--- config.mk ---
export PLATFORM = asap7
export DESIGN_NAME = counter_sequencer_flat
export DESIGN_NICKNAME = d
export VERILOG_FILES = /design/src/rtl/counter_sequencer_if.sv /design/src/rtl/counter_sequencer.sv /design/src/flat_wrapper.sv
export SDC_FILE = /design/constraint.sdc
export NUM_CORES = 1
export LEC_CHECK = 0
export BUFFER_PORTS_ARGS = -buffer_cell BUFx2_ASAP7_75t_R
export CAP_MARGIN = 0
export CELL_PAD_IN_SITES_DETAIL_PLACEMENT = 0
export CELL_PAD_IN_SITES_GLOBAL_PLACEMENT = 2
export CORE_MARGIN = 1
export CORE_UTILIZATION = 32
export CORNER = WC
export CTS_CLUSTER_SIZE = 12
export DETAILED_ROUTE_END_ITERATION = 8
export PLACE_DENSITY_LB_ADDON = 0.05
export SYNTH_ARGS = -nofsm -noshare
export SYNTH_HDL_FRONTEND = slang
export SYNTH_SLANG_ARGS = --single-unit
--- constraint.sdc ---
# times in ps, capacitances in fF
create_clock -name clk -period 830 [get_ports clk]
set_clock_uncertainty 10 [all_clocks]
set_input_delay 83 -clock clk [delete_from_list [all_inputs] [get_ports clk]]
set_output_delay 83 -clock clk [all_outputs]
set_load 5 [all_outputs]
--- src/rtl/counter_sequencer_if.sv ---
// Command channel for counter_sequencer: one count job (start, end, reload mode)
// transferred on a valid/ready handshake.
interface counter_sequencer_if #(
   parameter int WIDTH = 8
);
   logic             cmd_valid;
   logic             cmd_ready;
   logic [WIDTH-1:0] cmd_start;
   logic [WIDTH-1:0] cmd_end;
   logic             cmd_reload;

   modport master (
      output cmd_valid,
      output cmd_start,
      output cmd_end,
      output cmd_reload,
      input  cmd_ready
   );

   modport slave (
      input  cmd_valid,
      input  cmd_start,
      input  cmd_end,
      input  cmd_reload,
      output cmd_ready
   );
endinterface

--- src/rtl/counter_sequencer.sv ---
// Job controller around an external loadable up-counter: loads the start value,
// enables counting until the count equals the terminal value, then pulses done.
module counter_sequencer #(
   parameter int WIDTH = 8
) (
   input  logic                clk,
   input  logic                reset,
   counter_sequencer_if.slave  cmd,
   input  logic                abort,
   input  logic                pause,
   output logic                ctr_load,
   output logic                ctr_enable,
   output logic [WIDTH-1:0]    ctr_data,
   input  logic [WIDTH-1:0]    ctr_count,
   output logic                busy,
   output logic                done
);
   typedef enum logic [1:0] {IDLE, LOAD, RUN} state_t;

   state_t           state_reg, state_next;
   logic [WIDTH-1:0] start_reg, end_reg;
   logic             reload_reg;
   logic             accept;
   logic             terminal;

   assign accept        = cmd.cmd_valid && (state_reg == IDLE);
   assign terminal      = (ctr_count == end_reg);
   assign cmd.cmd_ready = (state_reg == IDLE);
   assign busy          = (state_reg != IDLE);
   // The counter only samples data while loading, so the latched start can drive it permanently.
   assign ctr_data      = start_reg;

   always_ff @(posedge clk) begin
      if (reset) begin
         state_reg  <= IDLE;
         start_reg  <= '0;
         end_reg    <= '0;
         reload_reg <= 1'b0;
      end else begin
         state_reg <= state_next;
         if (accept) begin
            start_reg  <= cmd.cmd_start;
            end_reg    <= cmd.cmd_end;
            reload_reg <= cmd.cmd_reload;
         end
      end
   end

   always_comb begin
      state_next = state_reg;
      ctr_load   = 1'b0;
      ctr_enable = 1'b0;
      done       = 1'b0;
      case (state_reg)
         IDLE: begin
            if (accept)
               state_next = LOAD;
         end
         LOAD: begin
            ctr_load   = 1'b1;
            state_next = abort ? IDLE : RUN;
         end
         RUN: begin
            // Terminal detection ignores pause; abort suppresses both done and counting.
            ctr_enable = !terminal && !pause && !abort;
            if (abort) begin
               state_next = IDLE;
            end else if (terminal) begin
               done       = 1'b1;
               state_next = reload_reg ? LOAD : IDLE;
            end
         end
         default: state_next = IDLE;
      endcase
   end
endmodule

--- src/flat_wrapper.sv ---
// flat-port wrapper written by rule: the top's interface ports become plain ports
module counter_sequencer_flat 
#(
   parameter int WIDTH = 8
)
  (clk, reset, abort, pause, ctr_load, ctr_enable, ctr_data, ctr_count, busy, done, cmd_cmd_valid, cmd_cmd_start, cmd_cmd_end, cmd_cmd_reload, cmd_cmd_ready);
  counter_sequencer_if #(.WIDTH(WIDTH)) cmd_i ();
  input  logic clk;
  input  logic reset;
  input  logic abort;
  input  logic pause;
  output logic ctr_load;
  output logic ctr_enable;
  output logic [WIDTH-1:0] ctr_data;
  input  logic [WIDTH-1:0] ctr_count;
  output logic busy;
  output logic done;
  input wire logic [$bits(cmd_i.cmd_valid)-1:0] cmd_cmd_valid;
  input wire logic [$bits(cmd_i.cmd_start)-1:0] cmd_cmd_start;
  input wire logic [$bits(cmd_i.cmd_end)-1:0] cmd_cmd_end;
  input wire logic [$bits(cmd_i.cmd_reload)-1:0] cmd_cmd_reload;
  output wire logic [$bits(cmd_i.cmd_ready)-1:0] cmd_cmd_ready;
  assign cmd_i.cmd_valid = cmd_cmd_valid;
  assign cmd_i.cmd_start = cmd_cmd_start;
  assign cmd_i.cmd_end = cmd_cmd_end;
  assign cmd_i.cmd_reload = cmd_cmd_reload;
  assign cmd_cmd_ready = cmd_i.cmd_ready;
  counter_sequencer #(.WIDTH(WIDTH)) u_core (.clk(clk), .reset(reset), .cmd(cmd_i), .abort(abort), .pause(pause), .ctr_load(ctr_load), .ctr_enable(ctr_enable), .ctr_data(ctr_data), .ctr_count(ctr_count), .busy(busy), .done(done));
endmodule
--- asap7_excerpts/config.mk ---
# From asap7/config.mk (excerpt)
# The design's config.mk overrides what is set with ?=.
export DONT_USE_CELLS          = *x1p*_ASAP7* *xp*_ASAP7*
export DONT_USE_CELLS          += SDF* ICG*
export IO_PLACER_H             ?= M4
export IO_PLACER_V             ?= M5
export MIN_ROUTING_LAYER       ?= M2
export MIN_CLK_ROUTING_LAYER   ?= M4
export MAX_ROUTING_LAYER       ?= M7
--- asap7_excerpts/tech.lef ---
# From asap7/lef/asap7_tech_1x_201209.lef (excerpt)
LAYER M1
  TYPE ROUTING ;
  DIRECTION VERTICAL ;
  PITCH 0.036 ;
  WIDTH 0.018 ;
END M1
LAYER M2
  TYPE ROUTING ;
  DIRECTION HORIZONTAL ;
  WIDTH 0.018 ;
  PITCH 0.045 0.036 ;
END M2
LAYER M3
  TYPE ROUTING ;
  DIRECTION VERTICAL ;
  PITCH 0.036 ;
  WIDTH 0.018 ;
END M3
LAYER M4
  TYPE ROUTING ;
  DIRECTION HORIZONTAL ;
  PITCH 0.048 ;
  WIDTH 0.024 ;
END M4
LAYER M5
  TYPE ROUTING ;
  DIRECTION VERTICAL ;
  PITCH 0.048 ;
  WIDTH 0.024 ;
END M5
LAYER M6
  TYPE ROUTING ;
  DIRECTION HORIZONTAL ;
  PITCH 0.064 ;
  WIDTH 0.032 ;
END M6
LAYER M7
  TYPE ROUTING ;
  DIRECTION VERTICAL ;
  PITCH 0.064 ;
  WIDTH 0.032 ;
  TYPE ROUTING ;
  DIRECTION VERTICAL ;
END M7
# From asap7/lef/asap7sc7p5t_28_R_1x_220121a.lef (excerpt)
SITE asap7sc7p5t
  CLASS CORE ;
  SIZE 0.054 BY 0.270 ;
END asap7sc7p5t
--- asap7_excerpts/setRC.tcl ---
# From asap7/setRC.tcl (excerpt)
# Resistance in kohm and capacitance in fF, per um of wire. Final timing uses extracted values instead.
set_layer_rc -layer M2 -resistance 4.62311E-02 -capacitance 1.84542E-01
set_layer_rc -layer M3 -resistance 3.63251E-02 -capacitance 1.53955E-01
set_layer_rc -layer M4 -resistance 2.03083E-02 -capacitance 1.89434E-01
set_layer_rc -layer M5 -resistance 1.93005E-02 -capacitance 1.71593E-01
set_layer_rc -layer M6 -resistance 1.18619E-02 -capacitance 1.76146E-01
set_layer_rc -layer M7 -resistance 1.25311E-02 -capacitance 1.47030E-01
set_wire_rc -signal -resistance 3.23151E-02 -capacitance 1.73323E-01
set_wire_rc -clock -resistance 5.13971E-02 -capacitance 1.44549E-01
--- asap7_excerpts/cells.lib ---
/* Parts of the Liberty data used for synthesis and timing (excerpt, values as in the source).
   Cells: for some kinds of gate, the type with the most total area after synthesis of the first
   run. It also covers part of the worst setup path after layout of the first run. Some of that
   path's arcs have their delay table, in full. Further tables are examples, with their first few
   index points only. Units and nominal conditions, the same in each file, are given once. Other
   cells, attributes and tables are omitted. */
/* asap7/lib/NLDM/asap7sc7p5t_INVBUF_RVT_SS_nldm_220122.lib.gz */
library (asap7sc7p5t_INVBUF_RVT_SS_nldm_211120) {
  delay_model : table_lookup;
  capacitive_load_unit (1,ff);
  leakage_power_unit : "1pW";
  time_unit : "1ps";
  voltage_unit : "1V";
  nom_temperature : 100;
  nom_voltage : 0.63;
  operating_conditions (PVT_0P63V_100C) {
    process : 1;
    temperature : 100;
    voltage : 0.63;
  }
  lu_table_template (delay_template_7x7_x1) {
    variable_1 : input_net_transition;
    variable_2 : total_output_net_capacitance;
  }
  cell (BUFx2_ASAP7_75t_R) {
    area : 0.0729;
    leakage_power () {
      value : 1885.9;
    }
    pin (Y) {
      direction : output;
      function : "A";
      timing () {
        related_pin : "A";
        timing_sense : positive_unate;
        timing_type : combinational;
        cell_fall (delay_template_7x7_x1) {
          index_1 ("5, 10, 20, 40, 80, 160, 320");
          index_2 ("1.44, 2.88, 5.76, 11.52, 23.04, 46.08, 92.16");
          values ( \
            "27.6902, 32.3373, 40.2369, 54.6986, 82.7959, 138.678, 250.223", \
            "29.3422, 33.9744, 41.8852, 56.3616, 84.4575, 140.361, 251.908", \
            "32.9584, 37.607, 45.5072, 60.0092, 88.1342, 144.035, 255.588", \
            "39.9892, 44.6455, 52.5143, 66.8659, 94.9252, 150.788, 262.339", \
            "51.0861, 56.051, 64.2226, 78.8034, 106.827, 162.144, 273.686", \
            "65.5947, 71.0918, 79.6918, 94.6481, 122.853, 178.479, 288.892", \
            "84.2326, 90.3932, 99.7744, 115.247, 143.56, 199.475, 310.949" \
          );
        }
      }
    }
    pin (A) {
      direction : input;
      capacitance : 0.5065;
      rise_capacitance : 0.5065;
      fall_capacitance : 0.506375;
    }
  }
}
/* asap7/lib/NLDM/asap7sc7p5t_OA_RVT_SS_nldm_211120.lib.gz */
library (asap7sc7p5t_OA_RVT_SS_nldm_211120) {
  power_lut_template (power_template_7x7_x1) {
    variable_1 : input_transition_time;
    variable_2 : total_output_net_capacitance;
  }
  cell (OA211x2_ASAP7_75t_R) {
    area : 0.11664;
    leakage_power () {
      value : 2244.72;
    }
    pin (Y) {
      direction : output;
      function : "(A1 * B * C) + (A2 * B * C)";
      internal_power () {
        related_pin : "C";
        when : "(!A1 * A2 * B)";
        rise_power (power_template_7x7_x1) {
          index_1 ("5, 10");
          index_2 ("1.44, 2.88, 5.76");
          values ( \
            "0.144204, 0.147983, 0.153356", \
            "0.143526, 0.147316, 0.152739" \
          );
        }
      }
    }
    pin (A1) {
      direction : input;
      capacitance : 0.452518;
      rise_capacitance : 0.450054;
      fall_capacitance : 0.452518;
    }
    pin (A2) {
      direction : input;
      capacitance : 0.481403;
      rise_capacitance : 0.481403;
      fall_capacitance : 0.480953;
    }
    pin (B) {
      direction : input;
      capacitance : 0.364942;
      rise_capacitance : 0.364942;
      fall_capacitance : 0.359935;
    }
    pin (C) {
      direction : input;
      capacitance : 0.375156;
      rise_capacitance : 0.375156;
      fall_capacitance : 0.368269;
    }
  }
}
/* asap7/lib/NLDM/asap7sc7p5t_SEQ_RVT_SS_nldm_220123.lib */
library (asap7sc7p5t_SEQ_RVT_SS_nldm_220123) {
  lu_table_template (delay_template_7x7) {
    variable_1 : input_net_transition;
    variable_2 : total_output_net_capacitance;
  }
  power_lut_template (passive_power_template_7x1) {
    variable_1 : input_transition_time;
  }
  cell (DFFHQNx1_ASAP7_75t_R) {
    area : 0.2916;
    leakage_power () {
      value : 3148.24;
    }
    pin (QN) {
      direction : output;
      function : "IQN";
      timing () {
        related_pin : "CLK";
        timing_sense : non_unate;
        timing_type : rising_edge;
        cell_fall (delay_template_7x7) {
          index_1 ("5, 10, 20, 40, 80, 160, 320");
          index_2 ("0.72, 1.44, 2.88, 5.76, 11.52, 23.04, 46.08");
          values ( \
            "68.9433, 77.2515, 90.3294, 109.369, 140.568, 197.644, 309.42", \
            "70.7562, 79.0601, 92.1511, 111.196, 142.39, 199.458, 311.233", \
            "74.375, 82.6789, 95.7604, 114.813, 145.952, 203.077, 314.854", \
            "81.2066, 89.5065, 102.591, 121.647, 152.842, 209.916, 321.694", \
            "91.8459, 100.137, 113.216, 132.27, 163.476, 220.554, 332.333", \
            "106.723, 115.02, 128.135, 147.19, 178.431, 235.508, 347.295", \
            "127.73, 135.986, 149.019, 168.13, 199.333, 256.593, 368.331" \
          );
        }
      }
    }
    pin (CLK) {
      direction : input;
      capacitance : 0.446638;
      rise_capacitance : 0.446567;
      fall_capacitance : 0.446638;
      internal_power () {
        when : "(!D * !QN)";
        fall_power (passive_power_template_7x1) {
          index_1 ("5, 10, 20");
          values ( \
            "0.451302, 0.449199, 0.445102" \
          );
        }
      }
    }
    pin (D) {
      direction : input;
      capacitance : 0.524726;
      rise_capacitance : 0.524726;
      fall_capacitance : 0.518657;
    }
    ff (IQN,IQNN) {
      clocked_on : "CLK";
      next_state : "!D";
    }
  }
}
/* asap7/lib/NLDM/asap7sc7p5t_SIMPLE_RVT_SS_nldm_211120.lib.gz */
library (asap7sc7p5t_SIMPLE_RVT_SS_nldm_211120) {
  lu_table_template (delay_template_7x7_x1) {
    variable_1 : input_net_transition;
    variable_2 : total_output_net_capacitance;
  }
  cell (AND4x1_ASAP7_75t_R) {
    area : 0.10206;
    pin (Y) {
      direction : output;
      function : "(A * B * C * D)";
      timing () {
        related_pin : "C";
        timing_sense : positive_unate;
        timing_type : combinational;
        cell_rise (delay_template_7x7_x1) {
          index_1 ("5, 10, 20, 40, 80, 160, 320");
          index_2 ("0.72, 1.44, 2.88, 5.76, 11.52, 23.04, 46.08");
          values ( \
            "42.6925, 49.1964, 60.2025, 79.7712, 117.068, 190.849, 338.085", \
            "43.8731, 50.4085, 61.403, 80.9783, 118.27, 192.053, 339.292", \
            "45.9436, 52.4657, 63.4462, 83.0144, 120.322, 194.108, 341.348", \
            "49.8562, 56.3401, 67.2773, 86.8373, 124.142, 197.926, 345.17", \
            "56.5809, 63.245, 74.4758, 94.2059, 131.554, 205.337, 352.605", \
            "67.1989, 74.1178, 85.4863, 105.533, 143.366, 217.299, 364.518", \
            "83.2477, 90.7272, 102.639, 123.149, 161.103, 235.43, 382.97" \
          );
        }
      }
    }
    pin (A) {
      direction : input;
      capacitance : 0.553061;
      rise_capacitance : 0.552403;
      fall_capacitance : 0.553061;
    }
    pin (B) {
      direction : input;
      capacitance : 0.510941;
      rise_capacitance : 0.510941;
      fall_capacitance : 0.502132;
    }
    pin (C) {
      direction : input;
      capacitance : 0.507309;
      rise_capacitance : 0.507309;
      fall_capacitance : 0.496968;
    }
    pin (D) {
      direction : input;
      capacitance : 0.526481;
      rise_capacitance : 0.526481;
      fall_capacitance : 0.514802;
    }
  }
  cell (XOR2x2_ASAP7_75t_R) {
    area : 0.16038;
    leakage_power () {
      value : 3291.53;
    }
    pin (Y) {
      direction : output;
      function : "(A * !B) + (!A * B)";
    }
    pin (A) {
      direction : input;
      capacitance : 0.847255;
      rise_capacitance : 0.783507;
      fall_capacitance : 0.847255;
    }
    pin (B) {
      direction : input;
      capacitance : 0.901156;
      rise_capacitance : 0.901156;
      fall_capacitance : 0.893152;
    }
  }
}
=== Use of the excerpt's cells after synthesis of the first run ===
{| class="wikitable"
|+ Instances and area
! library cell !! count !! area of all instances (µm²)
|-
| DFFHQNx1 || 19 || 5.540
|-
| OA211x2 || 17 || 1.983
|-
| XOR2x2 || 8 || 1.283
|-
| BUFx2 || 15 || 1.094
|-
| AND4x1 || 3 || 0.306
|-
| other types (16) || 49 || 4.359
|-
| total || 111 || 14.565
|}

=== Slew, load and delay along the final worst setup path of the first run ===
With extracted wires. A load is pins plus wire; the timer also models wire resistance, so a delay can differ from the table's value at that load.

* Kind: reg2out
* Launch clock arrival: 69.6 ps

{| class="wikitable"
|+ Arcs
! library cell !! timing arc !! edges !! input wire delay (ps) !! input slew (ps) !! output load (fF) !! cell delay (ps) !! output arrival (ps)
|-
| DFFHQNx1 || CLK->QN || rise->fall || 0.0 || 54.6 || 1.93 || 97.8 || 167.3
|-
| XOR2x2 || A->Y || fall->rise || 0.1 || 46.1 || 0.68 || 56.8 || 224.3
|-
| AND4x1 || C->Y || rise->rise || 0.1 || 14.7 || 1.47 || 51.5 || 275.9
|-
| AO21x2 || A1->Y || rise->rise || 0.2 || 33.4 || 2.49 || 40.5 || 316.6
|-
| NOR2x1 || B->Y || rise->fall || 0.1 || 26.2 || 0.55 || 16.1 || 332.8
|-
| BUFx2 || A->Y || fall->fall || 0.0 || 13.7 || 5.17 || 41.3 || 374.1
|}

* Arrival: 374.7 ps
* Required time: 737.0 ps
* Path slack: 362.3 ps

==> flow_metrics.env, run 1 <==
export IMPL_timing_hold_ws_ps=14.91
export IMPL_ctsResizeCount=0
export IMPL_drtIter0Drc=11
export IMPL_status="complete, no violations"
export IMPL_crit_path_top_delay_cell="DFFHQNx1"
export IMPL_drive_gt1_share_pct=55.56
export IMPL_setup_tns_final_ps=0
export IMPL_ios=43
export IMPL_clock_sinks=19
export IMPL_fillers=238
export IMPL_critPathKind="reg -> out"
export IMPL_grt_start_max_net_pins=27
export IMPL_yosysTopAreaCellShare_pct=38.04
export IMPL_via_per_inst=5.383
export IMPL_cts_buffers=3
export IMPL_rsz0062_at_grt="no"
export IMPL_grt_pass1_wl_um=422
export IMPL_placed_area_um2=16.91
export IMPL_fp_row_count=24
export IMPL_synthArstFlopShare_pct=0
export IMPL_tightestPinTransition_ps=165.1
export IMPL_holdBufCountCts=0
export IMPL_post_route_cell_area_um2=17.20
export IMPL_cts_buffer_depth=2
export IMPL_seq_area_frac_synth_pct=38.04
export IMPL_regToRegSetupSlack_ps=482
export IMPL_clkTransAtPathRegs_ps=55
export IMPL_grt_pass1_vias=963
export IMPL_htree_levels=1
export IMPL_worstRegToRegCells=3
export IMPL_ant_nets=0
export IMPL_hpwl_um=197.9
export IMPL_die_w_um=8.746
export IMPL_startpoint_type="flop"
export IMPL_hold_path_depth=2
export IMPL_finalHoldViolations=0
export IMPL_wl_m3_um=108
export IMPL_antenna_cells=0
export IMPL_synth_common_cells="DFFHQNx1, OA211x2, BUFx2"
export IMPL_drc=0
export IMPL_vias=985
export IMPL_postSynthCellCount=111
export IMPL_syn_area_per_cell_um2=0.1312
export IMPL_max_cap_violations=0
export IMPL_period_share_pct=56.35
export IMPL_die_h_um=8.746
export IMPL_drv_slew=0
export IMPL_fin_crit_ps=467.7
export IMPL_synthTopCellsByArea="DFFHQNx1, OA211x2, XOR2x2"
export IMPL_relSlewSlack_pct=48.40
export IMPL_synthXorXnorAreaFrac_pct=8.809
export IMPL_tritoncts="built"
export IMPL_cts_setup_buffers=0
export IMPL_critPathRequiredTime_ps=737
export IMPL_port_buffers=42
export IMPL_first_pass_iters=2
export IMPL_routed_wl_m4_um=24
export IMPL_cp_end_kind="primary output"
export IMPL_syn_cell_area_um2=14.57
export IMPL_synth_comb_area_leader="compound AO/OA/AOI/OAI gates"
export IMPL_path_cells="XOR2x2 > AND4x1 > AO21x2 > NOR2x1 > BUFx2"
export IMPL_nets=166
export IMPL_max_freq_mhz=2138
export IMPL_synth_most_common_cell="DFFHQNx1"
export IMPL_clk_latency_ps=70
export IMPL_hp_class="in -> reg"
export IMPL_cp_slowest_stage_delay_ps=98
export IMPL_reg2reg_from="u_core.state_reg[1]"
export IMPL_wl_m2_um=114
export IMPL_initial_core_util_pct=33.57
export IMPL_setup_violations_final=0
export IMPL_synth_area_leader_cell="DFFHQNx1"
export IMPL_grtUsageTotal_pct=4.430
export IMPL_area_delta_synth_final_pct=18.12
export IMPL_p_per_area_mw_per_mm2=2795
export IMPL_wl_per_cell_um=1.492
export IMPL_critical_path_max_fanout=3
export IMPL_multiInputGateArea_um2=6.299
export IMPL_cp_arrival_ps=375
export IMPL_synth_fa_ha_area_share_pct=0
export IMPL_root_buffer="BUFx2"
export IMPL_yosysUniqueCellTypes=21
export IMPL_grt_overflow=0
export IMPL_wl_um=273
export IMPL_synth_seq_cells=19
export IMPL_yosys_area_share_simple_pct=13.11
export IMPL_core_um2=43.39
export IMPL_r2r_end="u_core.ctr_data[2]"
export IMPL_ir_drop_mv=0.5973
export IMPL_min_delay_start="reset"
export IMPL_gp_congestion=0.4822
export IMPL_p_leak_nw=185.3
export IMPL_syn_nets=141
export IMPL_ys_warn_count=1
export IMPL_hold_end="u_core.state_reg[1]"
export IMPL_synth_compound_area_share_pct=21.32
export IMPL_die_area_um2=76.49
export IMPL_regArea_um2=5.540
export IMPL_synth_main_ff_cell="DFFHQNx1"
[how the worst max path moves through the flow]
| stage | start | end | slack [ps] | cells after the start |
|---|---|---|---|---|
| 6_report | u_core.end_reg[4] | ctr_enable | 362 | 5 |
| 3_5_place_dp | ctr_count[4] | ctr_enable | 429 | 6 |
| 3_3_place_gp | ctr_count[4] | ctr_enable | 430 | 6 |
| 4_1_cts | u_core.end_reg[4] | ctr_enable | 358 | 5 |
| 2_1_floorplan | u_core.end_reg[3] | ctr_enable | 477 | 4 |
| 5_1_grt | u_core.end_reg[4] | ctr_enable | 345 | 5 |
[per-layer routing]
metal	vias to the layer above	GRT usage, %	share of wire, %
M1	401	-	-
M5	0	3.030	8.8
M3	50	7.131	40
M4	25	2.627	8.8
M2	509	9.330	42
M6	0	0	0
M7	-	0	0
[cell families (layout without fill, tap and decap cells)]
family	after synthesis	after routing
buf+inv	36	60
compound gates	28	28
simple gates	20	20
flops	19	19
xor+xnor	8	8
[power breakdown]
group	internal, mW	switching [mW]
logic	0.00696	0.00608
registers	0.0234	0.000989
clock network	0.00383	0.00669
total	0.0341	0.0138
[worst max-delay path: cells and delay by family (launching register included)]
| family | cells | cell delay [ps] |
|---|---|---|
| AOI/OAI and AO/OA | 1 | 40 |
| xor gates and xnor gates | 1 | 57 |
| buffers and inverters | 1 | 41 |
| DFF | 1 | 98 |
| and+or+nand+nor | 2 | 68 |
[cell type report]
| cell class | instances | area share [%] |
|---|---|---|
| Tap cell | 48 | 8.136 |
| Timing Repair Buffer | 42 | 17.80 |
| Clock buffer | 4 | 1.695 |
| Inverter | 14 | 3.559 |
| Multi-Input combinational cell | 56 | 36.61 |
| Sequential cell | 19 | 32.20 |
[layout by cell type, fill, tap and decap left out]
cell type,Yosys,routed
AND3x1,1,1
AO21x1,8,8
AND2x4,1,1
NAND2x2,1,1
NAND2x1,9,9
AND4x1,3,3
OR3x1,3,3
XOR2x2,8,8
BUFx2,15,46
OAI21x1,1,1
AOI221x1,1,1
AND2x2,1,1
DFFHQNx1,19,19
AO21x2,1,1
OA211x2,17,17
INVx1,14,14
NOR2x1,1,1
[metrics by stage]
stage,utilization (%),instances,setup slack (ps),total power [mW]
6_report,39.65,183,362.3,0.04809
4_1_cts,39.65,183,357.8,0.04854
3_3_place_gp,38.98,179,429.8,0.03848
5_1_grt,39.65,183,345.2,0.04979
3_5_place_dp,38.98,179,428.6,0.03851
2_1_floorplan,-,111,476.8,0.03757
Power figures use the tool's default switching activity.
==> run 2, diff against run 1 <==
--- a/config.mk
+++ b/config.mk
@@ -10,7 +10,7 @@
 export CELL_PAD_IN_SITES_DETAIL_PLACEMENT = 0
 export CELL_PAD_IN_SITES_GLOBAL_PLACEMENT = 2
 export CORE_MARGIN = 1
-export CORE_UTILIZATION = 32
+export CORE_UTILIZATION = 30
 export CORNER = WC
 export CTS_CLUSTER_SIZE = 12
 export DETAILED_ROUTE_END_ITERATION = 8
==> constraint.sdc (replaced) <==
# times in ps, capacitances in fF
create_clock -name clk -period 460 [get_ports clk]
set_clock_uncertainty 10 [all_clocks]
set_input_delay 46 -clock clk [delete_from_list [all_inputs] [get_ports clk]]
set_output_delay 46 -clock clk [all_outputs]
set_load 5 [all_outputs]
==> flow_metrics.env, run 2 (same netlist as run 1, synthesis figures left out) <==
export IMPL_tritoncts="built"
export IMPL_wl_um=269
export IMPL_cts_buffers=3
export IMPL_p_int_uw=61.76
export IMPL_p_per_area_mw_per_mm2=4964
export IMPL_switching_power_uw=24.46
export IMPL_nets=168
export IMPL_cp_arrival_ps=370
export IMPL_finalHoldViolations=0
export IMPL_swShare_pct=28.31
export IMPL_drc=0
export IMPL_period_share_pct=92.69
export IMPL_hp_class="in -> reg"
export IMPL_fin_crit_ps=426.4
export IMPL_rsz0062_at_grt="no"
export IMPL_reg2reg_from="u_core.state_reg[1]"
export IMPL_ios=43
export IMPL_grt_pass1_wl_um=419
export IMPL_drive_gt1_share_pct=56.20
export IMPL_htree_levels=1
export IMPL_startpoint_type="flop"
export IMPL_use_m2_pct=8.720
export IMPL_drv_slew=0
export IMPL_via_per_inst=5.251
export IMPL_area_delta_synth_final_pct=19.52
export IMPL_p_seq_share_pct=50.9
export IMPL_path_cells="XOR2x2 > AND4x1 > AO21x2 > NOR2x1 > BUFx2"
export IMPL_post_route_cell_area_um2=17.41
export IMPL_pre_cts_ws_ps=113.6
export IMPL_setup_tns_final_ps=0
export IMPL_layout_common_cells="BUFx2, DFFHQNx1, OA211x2"
export IMPL_cp_slowest_stage_delay_ps=97
export IMPL_crit_family="flip-flops"
export IMPL_hold_path_depth=2
export IMPL_tightestPinTransition_ps=162.2
export IMPL_multiInputGateArea_um2=6.299
export IMPL_worstRegToRegCells=3
export IMPL_vias=982
export IMPL_ctsResizeCount=0
export IMPL_timing_hold_ws_ps=9.084
export IMPL_first_pass_iters=2
export IMPL_gp_congestion=0.4824
export IMPL_antenna_cells=0
export IMPL_setup_violations_final=0
export IMPL_p_leak_nw=187.2
export IMPL_die_h_um=8.967
export IMPL_p_clk_share_pct=21.5
export IMPL_grt_use_m3_pct=7.183
export IMPL_fin_ws_ps=33.62
export IMPL_initial_core_util_pct=31.22
export IMPL_critical_path_max_fanout=3
export IMPL_grt_overflow=0
export IMPL_placed_cells=181
export IMPL_clk_latency_ps=68
export IMPL_grtUsagem4_pct=2.728
export IMPL_die_area_um2=80.41
export IMPL_cp_startpoint="u_core.end_reg[4]"
export IMPL_max_freq_mhz=2345
export IMPL_fp_row_count=25
export IMPL_ant_nets=0
export IMPL_crit_cells=5
export IMPL_fillers=247
export IMPL_grtUsageTotal_pct=4.303
export IMPL_critPathRequiredTime_ps=404
export IMPL_crit_buf_inv=1
export IMPL_status="complete, no violations"
export IMPL_grt_start_max_net_pins=27
export IMPL_port_buffers=42
export IMPL_relSlewSlack_pct=49.30
export IMPL_min_delay_start="cmd_cmd_end[7]"
export IMPL_cts_buffer_depth=2
export IMPL_ir_drop_mv=0.9365
export IMPL_hpwl_um=201.8
export IMPL_placed_area_um2=16.97
export IMPL_root_buffer="BUFx2"
export IMPL_critPathKind="reg -> out"
export IMPL_cp_end_kind="primary output"
export IMPL_max_cap_violations=0
export IMPL_final_common_cell="BUFx2"
export IMPL_drtIter0Drc=19
export IMPL_finalNonFillerCells=187
export IMPL_clock_sinks=19
export IMPL_core_um2=46.66
export IMPL_die_w_um=8.967
export IMPL_crit_path_top_delay_cell="DFFHQNx1"
export IMPL_grt_pass1_vias=1015
export IMPL_regArea_um2=5.540
export IMPL_cts_setup_buffers=0
export IMPL_wl_per_cell_um=1.439
export IMPL_clkTransAtPathRegs_ps=52
export IMPL_top_usage_layer="M2"
export IMPL_combinationalPowerShare_pct=27.6
## run 2: cell types whose count changed in the layout (fill, tap and decap cells not counted)
| cell | change |
|---|---|
| BUFx2 | +2 |
## run 2: path summary, 6_finish.rpt
kind | to | slack (ps)
min | u_core.end_reg[7] | 9
max | ctr_enable | 34
min reg2reg | u_core.state_reg[0] | 88
max reg2reg | u_core.ctr_data[2] | 111
## run 2: layer usage
metal	vias up	routed length [um]
M1	405	-
M2	492	103
M3	63	109
M4	22	32
M5	0	22
M6	0	0
M7	-	0
## run 2: cell type report
cell class	instances	area share, %
multi-input cells	56	36.18
repair buffers	44	18.43
inverters	14	3.518
well taps	50	8.375
clock buffers	4	1.675
flip-flops and latches	19	31.83
## run 2: power by group through the flow
stage	Combinational, mW	Sequential [mW]	Clock, mW
6_report	0.0239	0.0439	0.0186
5_1_grt	0.0251	0.0441	0.0203
4_1_cts	0.0240	0.0440	0.0193
3_5_place_dp	0.0238	0.0456	0
3_3_place_gp	0.0238	0.0456	0
2_1_floorplan	0.0223	0.0454	0
## run 2: stage by stage
stage | util (%) | power [mW]
final | 37.31 | 0.08641
after global routing | 37.31 | 0.08949
after CTS | 37.16 | 0.08726
after detailed placement | 36.38 | 0.06935
after global placement | 36.38 | 0.06938
after floorplan | - | 0.06764
## run 2: worst register-to-register path, delay by kind of cell (launching register included)
family / cells / stage delay, ps
AOI/OAI and AO/OA: 1 / 72
DFF: 1 / 108
and+or+nand+nor: 2 / 141
## run 2: timing repair
item                       CTS  global route
hold buffers                 1             1
setup endpoints to repair    0             0
hold endpoints to repair     1             1
==> run 3, diff against run 2 <==
--- a/config.mk
+++ b/config.mk
@@ -14,7 +14,7 @@
 export CORNER = WC
 export CTS_CLUSTER_SIZE = 12
 export DETAILED_ROUTE_END_ITERATION = 8
-export PLACE_DENSITY_LB_ADDON = 0.05
+export PLACE_DENSITY_LB_ADDON = 0.1
 export SYNTH_ARGS = -nofsm -noshare
 export SYNTH_HDL_FRONTEND = slang
 export SYNTH_SLANG_ARGS = --single-unit
==> flow_metrics.env, run 3 (same netlist as run 1, synthesis figures left out) <==
export IMPL_status="complete, no violations"
export IMPL_final_common_cell="BUFx2"
export IMPL_nets=167
export IMPL_drtIter0Drc=20
export IMPL_p_leak_nw=186.2
export IMPL_fillers=270
export IMPL_vias=981
export IMPL_grtUsageTotal_pct=4.431
export IMPL_drv_slew=0
export IMPL_period_share_pct=92.98
export IMPL_die_h_um=8.967
export IMPL_regToRegSetupSlack_ps=110
export IMPL_cts_buffers=3
export IMPL_critical_path_max_fanout=3
export IMPL_critPathKind="reg -> out"
export IMPL_wl_per_cell_um=1.435
export IMPL_hold_path_depth=3
export IMPL_p_clk_share_pct=21.4
export IMPL_tightestPinTransition_ps=166.3
export IMPL_min_delay_start="reset"
export IMPL_cts_buffer_depth=2
export IMPL_via_per_inst=5.274
export IMPL_clkTransAtPathRegs_ps=51
export IMPL_p_int_uw=61.69
export IMPL_clk_latency_ps=67
export IMPL_root_buffer="BUFx2"
export IMPL_grt_pass1_wl_um=436
export IMPL_drive_gt1_share_pct=55.88
export IMPL_worstRegToRegCells=3
export IMPL_ant_nets=0
export IMPL_ios=43
export IMPL_gp_congestion=0.4770
export IMPL_relSlewSlack_pct=48.04
export IMPL_cp_arrival_ps=372
export IMPL_max_cap_violations=0
export IMPL_rsz0062_at_grt="no"
export IMPL_antenna_cells=0
export IMPL_r2r_end="u_core.ctr_data[2]"
export IMPL_tritoncts="built"
export IMPL_max_freq_mhz=2338
export IMPL_reg2reg_from="u_core.state_reg[1]"
export IMPL_post_route_util_pct=37.16
export IMPL_startpoint_type="flop"
export IMPL_critPathRequiredTime_ps=404
export IMPL_combinationalPowerShare_pct=27.6
export IMPL_hpwl_um=204.7
export IMPL_layout_common_cells="BUFx2, DFFHQNx1, OA211x2"
export IMPL_wl_m2_um=103
export IMPL_setup_tns_final_ps=0
export IMPL_grt_overflow=0
export IMPL_swShare_pct=28.12
export IMPL_fin_crit_ps=427.7
export IMPL_first_pass_iters=2
export IMPL_port_buffers=42
export IMPL_grt_start_max_net_pins=27
export IMPL_wl_um=267
export IMPL_hp_class="in -> reg"
export IMPL_finalHoldViolations=0
export IMPL_p_seq_share_pct=51.1
export IMPL_fp_row_count=25
export IMPL_htree_levels=1
export IMPL_ctsResizeCount=0
export IMPL_drc=0
export IMPL_ir_drop_mv=0.8698
export IMPL_cp_end_kind="primary output"
export IMPL_setup_violations_final=0
export IMPL_p_per_area_mw_per_mm2=4965
export IMPL_routed_wl_m4_um=33
export IMPL_initial_core_util_pct=31.22
export IMPL_die_w_um=8.967
export IMPL_grt_pass1_vias=1028
export IMPL_switching_power_uw=24.20
export IMPL_clock_sinks=19
export IMPL_area_delta_synth_final_pct=19.02
export IMPL_hold_end="u_core.state_reg[1]"
export IMPL_core_um2=46.66
export IMPL_wl_m3_um=108
export IMPL_die_area_um2=80.41
[run 3: changes by cell type in the layout (fill, tap and decap cells not counted)]
cell | previous run | this run
BUFx2 | 48 | 47
[run 3: timing repair]
| item | CTS | global route |
|---|---|---|
| hold buffers | 1 | 0 |
| endpoints found under the hold margin | 1 | 0 |
| setup buffers | 0 | 0 |
[run 3: critical path, cell delays in order, from the launching register on]
cell	delay [ps]
DFFHQNx1	97
XOR2x2	57
AND4x1	51
AO21x2	41
NOR2x1	17
BUFx2	41
[run 3: worst max-delay path by stage]
stage / startpoint / to / slack (ps) / cells after the start
2_1_floorplan: u_core.state_reg[1] / u_core.end_reg[1] / 131 / 5
3_3_place_gp: u_core.end_reg[4] / ctr_enable / 115 / 5
3_5_place_dp: u_core.state_reg[1] / u_core.end_reg[0] / 113 / 3
4_1_cts: u_core.end_reg[4] / ctr_enable / 27 / 5
5_1_grt: u_core.end_reg[4] / ctr_enable / 14 / 5
6_report: u_core.end_reg[4] / ctr_enable / 32 / 5
[run 3: power groups by stage]
| stage | clock [mW] | sequential (mW) | combinational [mW] |
|---|---|---|---|
| after floorplan | 0 | 0.0454 | 0.0223 |
| after global placement | 0 | 0.0455 | 0.0238 |
| after detailed placement | 0 | 0.0456 | 0.0238 |
| after CTS | 0.0194 | 0.0440 | 0.0240 |
| after global routing | 0.0203 | 0.0442 | 0.0250 |
| final | 0.0184 | 0.0440 | 0.0237 |
[run 3: cell type report]
type,count,area [um^2],share of cell area (%)
well taps,50,1.458,8.410
clock buffers,4,0.2916,1.682
inverters,14,0.6124,3.532
flip-flops and latches,19,5.540,31.96
repair buffers,43,3.135,18.08
multi-input cells,56,6.299,36.33
[run 3: metal layers]
| layer | GRT usage, % | part of all wire, % |
|---|---|---|
| M7 | 0 | 0 |
| M6 | 0 | 0 |
| M5 | 2.912 | 8.2 |
| M4 | 2.833 | 12 |
| M3 | 7.546 | 40 |
| M2 | 8.759 | 39 |
[run 3: through the flow]
step / setup WS (ps) / hold WS (ps) / cell area, um^2 / std cells / power [mW]
2_1_floorplan: 131.3 / 32.53 / 14.57 / 111 / 0.06764
3_3_place_gp: 114.5 / 61.80 / 16.97 / 181 / 0.06934
3_5_place_dp: 112.6 / 62.54 / 16.97 / 181 / 0.06941
4_1_cts: 26.67 / 1.763 / 17.34 / 186 / 0.08737
5_1_grt: 14.08 / 0.1333 / 17.34 / 186 / 0.08937
6_report: 32.29 / 3.878 / 17.34 / 186 / 0.08608
